**src/rtl/vga_timing_ctrl.sv**
```systemverilog
// VGA raster timing generator: pixel-tick divider, h/v counters, registered valid/hsync/vsync.
// Latency: valid/hsync/vsync match h_cnt/v_cnt in the same cycle (one pixel tick later with VGA_OUT_PIPE_EN).
// Backpressure: none; enable is a level request, and a frame in flight always completes before stopping.
//
// Ports: clk, rst_n (async active-low), enable (run request) ->
//        pix_en, h_cnt[9:0], v_cnt[9:0], valid, hsync, vsync (active-low), frame_start, running.
// Optional macro VGA_OUT_PIPE_EN: valid/hsync/vsync are delayed by one pixel tick
// to line up with a registered pixel generator. h_cnt/v_cnt are unaffected.
module vga_timing_ctrl #(
    parameter int CLK_DIV  = 4,
    parameter int H_ACTIVE = 640,
    parameter int H_FP     = 16,
    parameter int H_SYNC   = 96,
    parameter int H_BP     = 48,
    parameter int V_ACTIVE = 480,
    parameter int V_FP     = 10,
    parameter int V_SYNC   = 2,
    parameter int V_BP     = 33
) (
    input  logic       clk,
    input  logic       rst_n,
    input  logic       enable,
    output logic       pix_en,
    output logic [9:0] h_cnt,
    output logic [9:0] v_cnt,
    output logic       valid,
    output logic       hsync,
    output logic       vsync,
    output logic       frame_start,
    output logic       running
);

    localparam int H_TOTAL = H_ACTIVE + H_FP + H_SYNC + H_BP;
    localparam int V_TOTAL = V_ACTIVE + V_FP + V_SYNC + V_BP;
    localparam int DIV_W   = $clog2(CLK_DIV);

    localparam logic [DIV_W-1:0] DIV_LAST = DIV_W'(CLK_DIV - 1);
    localparam logic [9:0] H_LAST   = 10'(H_TOTAL - 1);
    localparam logic [9:0] V_LAST   = 10'(V_TOTAL - 1);
    localparam logic [9:0] H_ACT    = 10'(H_ACTIVE);
    localparam logic [9:0] V_ACT    = 10'(V_ACTIVE);
    localparam logic [9:0] H_SYNC_S = 10'(H_ACTIVE + H_FP);
    localparam logic [9:0] H_SYNC_E = 10'(H_ACTIVE + H_FP + H_SYNC);
    localparam logic [9:0] V_SYNC_S = 10'(V_ACTIVE + V_FP);
    localparam logic [9:0] V_SYNC_E = 10'(V_ACTIVE + V_FP + V_SYNC);

    typedef enum logic [1:0] {
        IDLE  = 2'd0,
        RUN   = 2'd1,
        DRAIN = 2'd2
    } state_t;

    state_t           state, state_nxt;
    logic [DIV_W-1:0] div_cnt, div_nxt;
    logic [9:0]       h_nxt, v_nxt;
    logic             wrap;
    logic             valid_nxt, hsync_nxt, vsync_nxt, fs_nxt;
    logic             valid_r, hsync_r, vsync_r;

    assign running = (state != IDLE);
    assign pix_en  = running && (div_cnt == DIV_LAST);
    // Last tick of the last pixel of the frame: the next presented position is (0,0).
    assign wrap    = pix_en && (h_cnt == H_LAST) && (v_cnt == V_LAST);

    always_ff @(posedge clk or negedge rst_n) begin
        if (!rst_n) begin
            state <= IDLE;
        end else begin
            state <= state_nxt;
        end
    end

    always_comb begin
        state_nxt = state;
        case (state)
            IDLE:    if (enable) state_nxt = RUN;
            // Dropping enable on the wrap tick itself means the frame is already done.
            RUN:     if (!enable) state_nxt = wrap ? IDLE : DRAIN;
            DRAIN:   if (enable) state_nxt = RUN;
                     else if (wrap) state_nxt = IDLE;
            default: state_nxt = IDLE;
        endcase
    end

    // Next counter values; timing flags are derived from these so that the
    // registered flags line up with the registered counters.
    always_comb begin
        div_nxt = div_cnt;
        h_nxt   = h_cnt;
        v_nxt   = v_cnt;
        if (state_nxt == IDLE || state == IDLE) begin
            div_nxt = '0;
            h_nxt   = '0;
            v_nxt   = '0;
        end else if (pix_en) begin
            div_nxt = '0;
            if (h_cnt == H_LAST) begin
                h_nxt = '0;
                v_nxt = (v_cnt == V_LAST) ? 10'd0 : v_cnt + 10'd1;
            end else begin
                h_nxt = h_cnt + 10'd1;
            end
        end else begin
            div_nxt = div_cnt + 1'b1;
        end
    end

    always_comb begin
        valid_nxt = 1'b0;
        hsync_nxt = 1'b1;
        vsync_nxt = 1'b1;
        fs_nxt    = wrap && (state_nxt == RUN);
        if (state_nxt != IDLE) begin
            valid_nxt = (h_nxt < H_ACT) && (v_nxt < V_ACT);
            hsync_nxt = !((h_nxt >= H_SYNC_S) && (h_nxt < H_SYNC_E));
            vsync_nxt = !((v_nxt >= V_SYNC_S) && (v_nxt < V_SYNC_E));
        end
    end

    always_ff @(posedge clk or negedge rst_n) begin
        if (!rst_n) begin
            div_cnt     <= '0;
            h_cnt       <= '0;
            v_cnt       <= '0;
            valid_r     <= 1'b0;
            hsync_r     <= 1'b1;
            vsync_r     <= 1'b1;
            frame_start <= 1'b0;
        end else begin
            div_cnt     <= div_nxt;
            h_cnt       <= h_nxt;
            v_cnt       <= v_nxt;
            valid_r     <= valid_nxt;
            hsync_r     <= hsync_nxt;
            vsync_r     <= vsync_nxt;
            frame_start <= fs_nxt;
        end
    end

`ifdef VGA_OUT_PIPE_EN
    logic valid_d, hsync_d, vsync_d;

    // Each pixel tick captures the flags of the pixel just finished.
    always_ff @(posedge clk or negedge rst_n) begin
        if (!rst_n) begin
            valid_d <= 1'b0;
            hsync_d <= 1'b1;
            vsync_d <= 1'b1;
        end else if (state_nxt == IDLE) begin
            valid_d <= 1'b0;
            hsync_d <= 1'b1;
            vsync_d <= 1'b1;
        end else if (pix_en) begin
            valid_d <= valid_r;
            hsync_d <= hsync_r;
            vsync_d <= vsync_r;
        end
    end

    assign valid = valid_d;
    assign hsync = hsync_d;
    assign vsync = vsync_d;
`else
    assign valid = valid_r;
    assign hsync = hsync_r;
    assign vsync = vsync_r;
`endif

endmodule

```
**config.mk**
```make
export PLATFORM = ihp-sg13g2
export DESIGN_NAME = vga_timing_ctrl
export DESIGN_NICKNAME = d
export VERILOG_FILES = /design/src/rtl/vga_timing_ctrl.sv
export SDC_FILE = /design/constraint.sdc
export NUM_CORES = 1
export LEC_CHECK = 0
export ABC_AREA = 0
export ABC_CLOCK_PERIOD_IN_PS = 1550
export BUFFER_PORTS_ARGS = -buffer_cell sg13g2_buf_2
export CAP_MARGIN = 5
export CORE_MARGIN = 24
export CORE_UTILIZATION = 52
export CTS_BUF_LIST = sg13g2_buf_8
export CTS_CLUSTER_DIAMETER = 150
export DETAILED_ROUTE_END_ITERATION = 8
export PLACE_DENSITY = 0.79
export SLEW_MARGIN = 25
export SYNTH_ARGS = -nofsm -noshare
export SYNTH_HDL_FRONTEND = slang
export SYNTH_SLANG_ARGS = --single-unit
```
**constraint.sdc**
```tcl
create_clock -name clk -period 1.55 [get_ports clk]
set_clock_uncertainty 0.15 [all_clocks]
set_input_delay 0.2325 -clock clk [delete_from_list [all_inputs] [get_ports clk]]
set_output_delay 0.2325 -clock clk [all_outputs]
set_load 0.01 [all_outputs]
```
; ---- Word level (Yosys, flattened, before mapping)
; Cells that the tools add are included.
[word_totals]
input_bits = 3
wordCells = 55
ff_bits = 28
[classes]
n_addsub = 3
eq_ne = 6
n_lt_le_gt_ge = 6
reduce_logical = 14
muxes = 18
[op_table]
columns = op, count
row1 = two-way mux 10 bit, 7
row2 = "adder 10 x 1 -> 10 bit, second input constant", 2
row3 = "equality test 10 bit, second input constant", 2
row4 = "< comparator 10 bit, second input constant", 2
row5 = "< comparator 10 x 9 -> 1 bit, second input constant", 2
row6 = two-way mux 2 bit, 7
row7 = "greater-or-equal comparator 10 bit, second input constant", 1
row8 = "greater-or-equal comparator 10 x 9 -> 1 bit, second input constant", 1
row9 = logical AND 1 bit, 7
row10 = one-hot mux 2 bit (3 select lines), 1
row11 = "equality test 2 x 1 -> 1 bit, second input constant", 2
row12 = "equality test 2 bit, second input constant", 2
row13 = logical NOT 2 bit, 2
row14 = nonzero test 2 bit, 2
row15 = two-way mux 1 bit, 3
row16 = "adder 2 x 1 -> 2 bit, second input constant", 1
row17 = logical NOT 1 bit, 2
row18 = logical OR 1 bit, 1

; ---- Longest topological paths before layout
; Gate-level depths: netlist (run 1).
[depth]
ltp_word = 14
mapped_depth = 10

; ---- Worst setup path after synthesis (run 1)
; OpenSTA, ideal clock, no wires.
[synth_path]
path_type = register -> register
from = reg h_cnt[0]
to = reg valid_r (netlist: valid)
synth_period_minus_slack_ns = 1.505
slack_ns = 0.045
path_stages_with_launch = 10
t_required_ns = 1.265
setup_ns = 0.135
arrival_time_ns = 1.220
path_cell_list = dfrbpq_1 and4_1 and4_1 buf_4 and2_1 buf_8 a21o_1 buf_4 nor3_1 nor4_2
[synth_between]
elab_chain_len = 12
word_cells_on_any_way = 22
[synth_lines]
columns = element, line
row1 = from (decl), 24  ; output logic [9:0] h_cnt,
row2 = from (signal assigned), 131  ; h_cnt <= h_nxt;
row3 = equality test 10 bit, "63, 97"
row4 = logical AND 1 bit (2 in a row), 63  ; assign wrap = pix_en && (h_cnt == H_LAST) && (v_cnt == V_LAST);
row5 = two-way mux 2 bit (on tied branches), "80, 78"
row6 = two-way mux 2 bit (on tied branches), "79, 78"
row7 = one-hot mux 2 bit (3 select lines), 75  ; case (state)
row8 = logical NOT 2 bit, 91  ; if (state_nxt == IDLE || state == IDLE) begin
row9 = logical OR 1 bit, 91
row10 = two-way mux 10 bit, 91
row11 = < comparator 10 bit / < comparator 10 x 9 -> 1 bit (equally long branches), 114  ; valid_nxt = (h_nxt < H_ACT) && (v_nxt < V_ACT);
row12 = logical AND 1 bit, 114
row13 = two-way mux 1 bit *, 113  ; if (state_nxt != IDLE) begin
row14 = named net valid_nxt, 57  ; logic valid_nxt, hsync_nxt, vsync_nxt, fs_nxt;
row15 = to (signal assigned), 133  ; valid_r <= valid_nxt;
row16 = to (decl), 58  ; logic valid_r, hsync_r, vsync_r;
; Mark *: on every way through the listed nets, which the timed path passes. The rest lies on a longest branch.

; ---- Final worst setup path (run 1)
[layout_path]
from = reg state[1]
to = reg valid_r (netlist: valid)
[layout_between]
elab_chain_len = 13
word_cells_on_any_way = 24
[layout_lines]
columns = element, line
row1 = from (decl), 53  ; state_t state, state_nxt;
row2 = from (signal assigned), 69  ; state <= state_nxt;
row3 = nonzero test 2 bit, 60  ; assign running = (state != IDLE);
row4 = logical AND 1 bit, 61  ; assign pix_en = running && (div_cnt == DIV_LAST);
row5 = logical AND 1 bit (2 in a row), 63
row6 = two-way mux 2 bit (on tied branches), "80, 78"
row7 = two-way mux 2 bit (on tied branches), "79, 78"
row8 = one-hot mux 2 bit (3 select lines), 75
row9 = logical NOT 2 bit, 91
row10 = logical OR 1 bit, 91
row11 = two-way mux 10 bit *, 91
row12 = named net v_nxt[9], 55  ; logic [9:0] h_nxt, v_nxt;
row13 = < comparator 10 x 9 -> 1 bit *, 114
row14 = logical AND 1 bit *, 114
row15 = two-way mux 1 bit *, 113
row16 = named net valid_nxt, 57
; Marks and branches as above.

==> results of run 1 <==
[critical path, stage by stage, from the launching register on]
cell and delay, ps:
dfrbpq_1 220, or2_1 160, nand4_1 120, buf_2 120, or4_1 220, o21ai_1 130, a21oi_2 110, nor4_2 140
[cells by family after synthesis]
family          after synthesis
simple gates                 76
compound gates               23
flops                        28
xor+xnor                     16
buf+inv                      18
[cells in the mapped netlist, types with 3 or more instances]
library cell / number / area, um^2
o21ai_1: 8 / 72.58
xor2_1: 5 / 72.58
nand2_1: 8 / 58.06
a21o_1: 3 / 38.10
a21oi_1: 9 / 81.65
nand3_1: 7 / 63.50
and4_1: 4 / 58.06
nor3_1: 8 / 72.58
nor2_1: 23 / 166.9
buf_4: 5 / 72.58
and2_1: 5 / 45.36
xnor2_1: 11 / 159.7
dfrbpq_1: 28 / 1372
inv_1: 12 / 65.32
nand4_1: 3 / 32.66
nor4_1: 4 / 43.55
[cell type report]
type / instances / share of cell area
clock buffer: 5 / 0.03615
sequential: 28 / 0.4210
inverter: 12 / 0.02002
multi-input combinational: 115 / 0.3732
timing repair buffer: 55 / 0.1496
[per-layer routing]
layer / GRT usage / wire length, um / up-vias
Metal1: - / - / 682
Metal2: 0.1354 / 2877 / 606
Metal3: 0.08296 / 2403 / 33
Metal4: 0.0006603 / 163 / 0
Metal5: 0 / 0 / -
[power by group through the flow]
stage	Clock [uW]	Combinational (uW)	Sequential (uW)
6_report	401	127	1030
5_1_grt	430	140	1030
4_1_cts	405	128	1030
3_5_place_dp	0	126	1030
3_3_place_gp	0	125	1030
2_1_floorplan	0	68.4	1040
[stage by stage]
step           instances  setup WS (ps)
3_3_place_gp         207          62.08
3_5_place_dp         207         -20.13
2_1_floorplan        161          44.83
5_1_grt              215         -16.36
6_report             215          56.15
4_1_cts              212          5.729
[what timing repair did]
action	CTS	global route
gates cloned	0	0
setup buffers	0	3
setup endpoints to repair	1	15
gates resized for setup	0	9
pin swaps	1	3
[how the worst max path moves through the flow]
stage	end	cells past startpoint	slack (ps)	start
6_report	valid$_DFF_PN0_	7	60	state[1]$_DFF_PN0_
5_1_grt	valid$_DFF_PN0_	6	-20	h_cnt[1]$_DFF_PN0_
4_1_cts	hsync$_DFF_PN1_	7	6	h_cnt[1]$_DFF_PN0_
3_5_place_dp	hsync$_DFF_PN1_	7	-20	h_cnt[1]$_DFF_PN0_
3_3_place_gp	hsync$_DFF_PN1_	7	60	h_cnt[1]$_DFF_PN0_
2_1_floorplan	valid$_DFF_PN0_	9	40	h_cnt[0]$_DFF_PN0_
[sequential cells by signal, indices dropped and copies added (netlist names)]
name         count
hsync            1
h_cnt           10
state            2
vsync            1
frame_start      1
div_cnt          2
v_cnt           10
valid            1
==> results.toml, run 1 <==
[status]
status = "finished, final reports clean"

[power]
power_uw = 1553
combPwrFrac = 0.082
pwr-share-clk = 0.258
p_int_uw = 1310
powerDensity_nw_per_um2 = 476.0
swShare = 0.1564
p_leak_uw = 0.1194
vdd_ir_drop_max_mv = 5.868
p_sw_uw = 242.9
seq_power_share = 0.660

[yosys]
synth.mux.area_fraction = 0
yosys.cell_types.count = 30
synth_compound_area_frac = 0.08532
synthSimpleGateAreaFrac = 0.2660
synthXorXnorAreaFrac = 0.08533
synthCells = 161
synth_seq_area_share = 0.5040
synth_comb_area_leader = "simple AND/OR/NAND/NOR gates"
syn_area_per_cell_um2 = 16.90
syn_nets = 164
synth_seq_cells = 28
syn_area_um2 = 2722
yosys_warnings = 1
yosys_most_used_dff = "dfrbpq_1"

[place]
placed_area_um2 = 3086
port_buffers = 28
gp_congestion = 0.5096
post-dp-hpwl_um = 4392

[finish]
seq_area_um2 = 1374
layout_commonest_cell = "buf_2"
num-nets-final = 220
final_core_util = 0.6659
drive_gt1_frac = 0.2326
fin_area_um2 = 3262
antenna_cells = 0
mostFrequentLayoutCells = "31 x buf_2, 27 x dfrbpq_1, 22 x nor2_1, 22 x buf_1, 12 x inv_1"
multi_input_area_um2 = 1217
syn_to_final_growth_pct = 19.87
fill_cells = 249

[sta]
hold_viol_final = 0
drv_fanout = 0
setup_viol = 0
min_period_ps = 1494
setup_tns_ps = 0
whs_ps = 84.59
slew_violations = 0
max_freq_mhz = 669.4
timing.final.crit_share = 0.9638
relSlewSlack = 0.9146
worst_pin_slew_ps = 214.2

[worst_setup_path]
rr_endpoint = "valid$_DFF_PN0_"
r2r_slack_ps = 60
crit_required_ps = 1410
cp-start-kind = "flip-flop"
crit_type = "reg2reg"
rr_worst_depth = 7
crit_arrival_ps = 1350
r2r_start = "state[1]$_DFF_PN0_"
critPathCaptureType = "flip-flop"
worstPathMaxFanout = 5

[worst_hold_path]
min_path_type = "in2reg"
hold_path_startpoint = "enable"
worstHoldPathCells = 2
hold_path_end = "state[1]$_DFF_PN0_"

[die]
start_util = 0.5556
die_w_um = 120.3
die_h_um = 120.3
die_area_um2 = 14480
taps = 0
fp.coreArea_um2 = 4899
io_pins = 29
rows = 18

[detailed_routing]
drc = 0
vias = 1321
drt_iter0_markers = 85
drt_pass1_iterations = 4
viasPerCell = 6.144
ant_nets = 0
drt_wl_total_um = 5444
detail_route.wl_per_cell_um = 25.32

[clocking]
clk_pin_slew_ps = 30
tritoncts = "built"
cts_buffer_depth = 2
clk-insertion-delay-late_ps = 140
cts_buffers = 5
h-tree-depth = 2
clock-sinks = 28
clockRootBuffer = "buf_8"
holdBufCountCts = 0

[global_routing]
antenna_found_initial = 0
grt_pass1_wl_um = 8416
grt_pass1_vias = 1314
grt_max_degree = 9
grt_usage = 0.05322
grt-ovfl-total = 0

[run]
drv_cap = 0
(Power assumes the default switching activity.)
==> run 2: changes to the inputs <==
--- a/config.mk
+++ b/config.mk
@@ -9,12 +9,12 @@
 export ABC_CLOCK_PERIOD_IN_PS = 1550
 export BUFFER_PORTS_ARGS = -buffer_cell sg13g2_buf_2
 export CAP_MARGIN = 5
+export CORE_ASPECT_RATIO = 2
 export CORE_MARGIN = 24
-export CORE_UTILIZATION = 52
+export CORE_UTILIZATION = 30
 export CTS_BUF_LIST = sg13g2_buf_8
 export CTS_CLUSTER_DIAMETER = 150
 export DETAILED_ROUTE_END_ITERATION = 8
-export PLACE_DENSITY = 0.79
 export SLEW_MARGIN = 25
 export SYNTH_ARGS = -nofsm -noshare
 export SYNTH_HDL_FRONTEND = slang
==> results.toml, run 2 (synthesis results as in run 1) <==
[clocking]
clk-insertion-delay-late_ps = 140
cts_buffer_depth = 2
holdBufCountCts = 0
cts_buffers = 5
clk_pin_slew_ps = 30
h-tree-depth = 2
tritoncts = "built"
clockRootBuffer = "buf_8"
clock-sinks = 28

[status]
status = "finished, final reports clean"

[worst_setup_path]
crit_arrival_ps = 1370
crit_type = "reg2reg"
cp-start-kind = "flip-flop"
critPathCaptureType = "flip-flop"
worstPathMaxFanout = 5
crit_required_ps = 1400

[place]
post-dp-hpwl_um = 4689
gp_congestion = 0.4428
placed_area_um2 = 3092
port_buffers = 28

[power]
power_uw = 1544
p_leak_uw = 0.3412
vdd_ir_drop_max_mv = 4.380
powerDensity_nw_per_um2 = 468.9

[detailed_routing]
drt_wl_total_um = 5607
drt_iter0_markers = 47
drt_pass1_iterations = 4
vias = 1259
drc = 0
detail_route.wl_per_cell_um = 25.14
viasPerCell = 5.646
ant_nets = 0

[global_routing]
antenna_found_initial = 0
grt-ovfl-total = 0
grt_max_degree = 9
grt_pass1_vias = 1262
grt_usage = 0.03878
grt_pass1_wl_um = 8892

[sta]
min_period_ps = 1518
timing.final.crit_share = 0.9795
rsz0062_at_grt = "yes"
hold_viol_final = 0
worst_pin_slew_ps = 232.3
max_freq_mhz = 658.7
setup_viol = 0
drv_fanout = 0
relSlewSlack = 0.9073
slew_violations = 0

[finish]
num-nets-final = 228
antenna_cells = 0
drive_gt1_frac = 0.2242
fin_area_um2 = 3293
layout_commonest_cell = "buf_2"
mostFrequentLayoutCells = "32 x buf_2, 31 x buf_1, 25 x dfrbpq_1"
fill_cells = 576
syn_to_final_growth_pct = 21.00
top_regs = "h_cnt (10), v_cnt (10)"

[die]
fp.coreArea_um2 = 8637
taps = 0
rows = 34
die_w_um = 115.4
die_h_um = 182.7
die_area_um2 = 21070
start_util = 0.3151
io_pins = 29

[worst_hold_path]
min_path_type = "in2reg"

[run]
drv_cap = 0
==> run 2: cell types whose count changed in the layout (fill, tap and decap cells not counted) <==
cell / change
a21oi_2: +1
buf_1: +9
buf_8: -2
nor2b_1: +1
and4_2: -1
and4_1: +1
dfrbpq_2: +2
buf_2: +1
dfrbpq_1: -2
a21oi_1: -1
nor2b_2: -1
==> run 2: worst max-delay path, cell delays in order, from the launching register on <==
cell	delay [ps]
dfrbpq_1	180
and4_1	180
nand4_1	150
buf_2	140
or4_1	200
o21ai_1	130
a21oi_2	110
nor4_2	140
==> run 2: what timing repair did <==
action,in CTS,in global routing
endpoints found under the setup margin,3,13
setup buffers,0,6
pin swaps,1,7
resized for setup,1,9
gates cloned,0,0
==> run 2: metal layers <==
metal	wire (um)	up-vias	GRT usage
Metal5	8	-	0
Metal4	357	4	0.004630
Metal3	1676	45	0.04225
Metal2	3565	511	0.1188
Metal1	-	699	-
==> run 2: metrics by stage <==
| step | setup slack, ps | util | TNS (ps) | hold slack, ps | std cells |
|---|---|---|---|---|---|
| 6_report | 31.75 | 0.3813 | 0 | 77.49 | 223 |
| 3_3_place_gp | -12.23 | 0.3580 | -12.23 | 116.6 | 212 |
| 4_1_cts | 7.251 | 0.3718 | 0 | 62.21 | 217 |
| 2_1_floorplan | 44.83 | - | 0 | 104.1 | 161 |
| 5_1_grt | -61.18 | 0.3813 | -132.1 | 67.78 | 223 |
| 3_5_place_dp | -5.455 | 0.3580 | -5.455 | 124.2 | 212 |
==> run 2: area by class of cell <==
| class | instances | area, um^2 | share of cell area |
|---|---|---|---|
| clock buffers | 5 | 117.9 | 0.03581 |
| multi-input cells | 115 | 1217 | 0.3697 |
| repair buffers | 63 | 515.3 | 0.1565 |
| inverters | 12 | 65.32 | 0.01983 |
| flip-flops and latches | 28 | 1377 | 0.4182 |
==> run 2: power breakdown <==
group	switching, uW	internal [uW]
clock	165	238
combinational	71.7	44.3
sequential	10.6	1010
total	247	1300
==> run 2: path summary, 6_finish.rpt <==
check                                     start                    to  slack [ps]  cells after the start
max                          h_cnt[3]$_DFF_PN0_       vsync$_DFF_PN1_          30                      7
min                                      enable    state[1]$_DFF_PN0_          80                      2
max reg2reg                  h_cnt[3]$_DFF_PN0_       vsync$_DFF_PN1_          30                      7
min reg2reg                div_cnt[0]$_DFF_PN0_  div_cnt[0]$_DFF_PN0_         130                      1
max in group asynchronous                 rst_n    h_cnt[5]$_DFF_PN0_         770                      2
min in group asynchronous                 rst_n    h_cnt[3]$_DFF_PN0_         180                      1
==> run 3: changes to the inputs <==
--- a/config.mk
+++ b/config.mk
@@ -11,10 +11,11 @@
 export CAP_MARGIN = 5
 export CORE_ASPECT_RATIO = 2
 export CORE_MARGIN = 24
-export CORE_UTILIZATION = 30
+export CORE_UTILIZATION = 35
 export CTS_BUF_LIST = sg13g2_buf_8
 export CTS_CLUSTER_DIAMETER = 150
 export DETAILED_ROUTE_END_ITERATION = 8
+export PLACE_DENSITY_LB_ADDON = 0.12
 export SLEW_MARGIN = 25
 export SYNTH_ARGS = -nofsm -noshare
 export SYNTH_HDL_FRONTEND = slang
==> results.toml, run 3 (synthesis results as in run 1) <==
[sta]
worst_pin_slew_ps = 287.5
drv_fanout = 0
timing.final.crit_share = 0.9877
setup_viol = 0
whs_ps = 86.80
rsz0062_at_grt = "yes"
max_freq_mhz = 653.2
slew_violations = 0
hold_viol_final = 0
min_period_ps = 1531
relSlewSlack = 0.8853

[run]
drv_cap = 0

[detailed_routing]
metal4_length_um = 154
wl_metal2_um = 3681
drt_iter0_markers = 87
wl_metal3_um = 2142
viasPerCell = 5.810
detail_route.wl_per_cell_um = 26.45
drt_pass1_iterations = 4
drc = 0
ant_nets = 0
top_layer = "Metal4"
drt_wl_total_um = 5978
vias = 1313

[clocking]
tritoncts = "built"
clk-insertion-delay-late_ps = 140
cts_buffers = 5
clk_pin_slew_ps = 30
h-tree-depth = 2
cts_buffer_depth = 2
clock-sinks = 28
clockRootBuffer = "buf_8"

[global_routing]
grt_usage = 0.04542
grt-ovfl-total = 0
grt_max_degree = 9
antenna_found_initial = 0
grt_pass1_wl_um = 9136
grt_pass1_vias = 1333

[finish]
fin_area_um2 = 3355
syn_to_final_growth_pct = 23.27
mostFrequentLayoutCells = "35 x buf_1, 31 x buf_2, 27 x dfrbpq_1"
top_regs = "h_cnt (10), v_cnt (10)"
num-nets-final = 231
antenna_cells = 0
drive_gt1_frac = 0.2389
layout_commonest_cell = "buf_1"

[worst_setup_path]
crit_required_ps = 1400
cpPeakStageDelay_ps = 260
r2r_slack_ps = 20
critPathCaptureType = "flip-flop"
rr_worst_depth = 6
r2r_start = "h_cnt[1]$_DFF_PN0_"
path_cells = "and4_1, and4_2, nand3b_1, a221oi_1, nor3_1, nor4_2"
startpoint = "h_cnt[1]$_DFF_PN0_"
cp-start-kind = "flip-flop"
slowest_stage = "and4_2"
rr_endpoint = "hsync$_DFF_PN1_"
endpoint = "hsync$_DFF_PN1_"
crit_type = "reg2reg"
crit_arrival_ps = 1380
worstPathMaxFanout = 6

[die]
taps = 0
rows = 32
io_pins = 29
fp.coreArea_um2 = 7490
die_h_um = 172.7
start_util = 0.3634
die_w_um = 110.4
die_area_um2 = 19060

[place]
post-dp-hpwl_um = 4880
gp_congestion = 0.4779
placed_area_um2 = 3090
port_buffers = 28

[status]
status = "finished, final reports clean"

[power]
vdd_ir_drop_max_mv = 4.045
p_leak_uw = 0.2683
powerDensity_nw_per_um2 = 456.8

[worst_hold_path]
hold_path_startpoint = "enable"
min_path_type = "in2reg"
==> run 3: area by class of cell <==
class	count	area (um^2)
fill	480	4135
sequential	28	1374
multi-input combinational	115	1263
timing repair buffer	66	535.2
clock buffer	5	117.9
inverter	12	65.32
==> run 3: timing repair <==
action / in CTS / in global routing
pin swaps: 1 / 12
setup endpoints to repair: 3 / 19
gates resized for setup: 2 / 14
setup buffers: 1 / 8
hold buffers: 0 / 0
==> run 3: where the power goes <==
group          internal [uW]  switching (uW)  total, uW
registers               1010            11.6       1030
clock network            238             157        395
logic                   41.0            70.7        112
total                   1290             239       1530
==> run 3: critical path: cells and delay by family (launching register included) <==
family	cells	cell delay [ps]
simple gates	5	830
flops	1	180
compound gates	1	220
==> run 3: how the worst min path moves through the flow <==
stage / end / slack (ps) / depth (start not counted)
6_report: state[1]$_DFF_PN0_ / 90 / 2
5_1_grt: state[1]$_DFF_PN0_ / 80 / 2
4_1_cts: state[1]$_DFF_PN0_ / 70 / 2
3_5_place_dp: div_cnt[0]$_DFF_PN0_ / 120 / 1
3_3_place_gp: div_cnt[0]$_DFF_PN0_ / 120 / 1
2_1_floorplan: div_cnt[0]$_DFF_PN0_ / 100 / 1
==> run 3: layer usage <==
| metal | vias to the layer above | global-route usage |
|---|---|---|
| Metal1 | 709 | - |
| Metal2 | 590 | 0.1378 |
| Metal3 | 14 | 0.05561 |
| Metal4 | 0 | 0 |
| Metal5 | - | 0 |
==> run 3: stage by stage <==
| stage | TNS [ps] | utilization | power [uW] | instances | setup slack [ps] |
|---|---|---|---|---|---|
| final | 0 | 0.4479 | 1533 | 226 | 19.06 |
| after global routing | -141.0 | 0.4479 | 1591 | 226 | -53.34 |
| after CTS | 0 | 0.4297 | 1544 | 218 | 3.363 |
| after detailed placement | -132.0 | 0.4125 | 1145 | 212 | -71.70 |
| after global placement | -64.73 | 0.4125 | 1144 | 212 | -39.19 |
| after floorplan | 0 | - | 1105 | 161 | 44.83 |
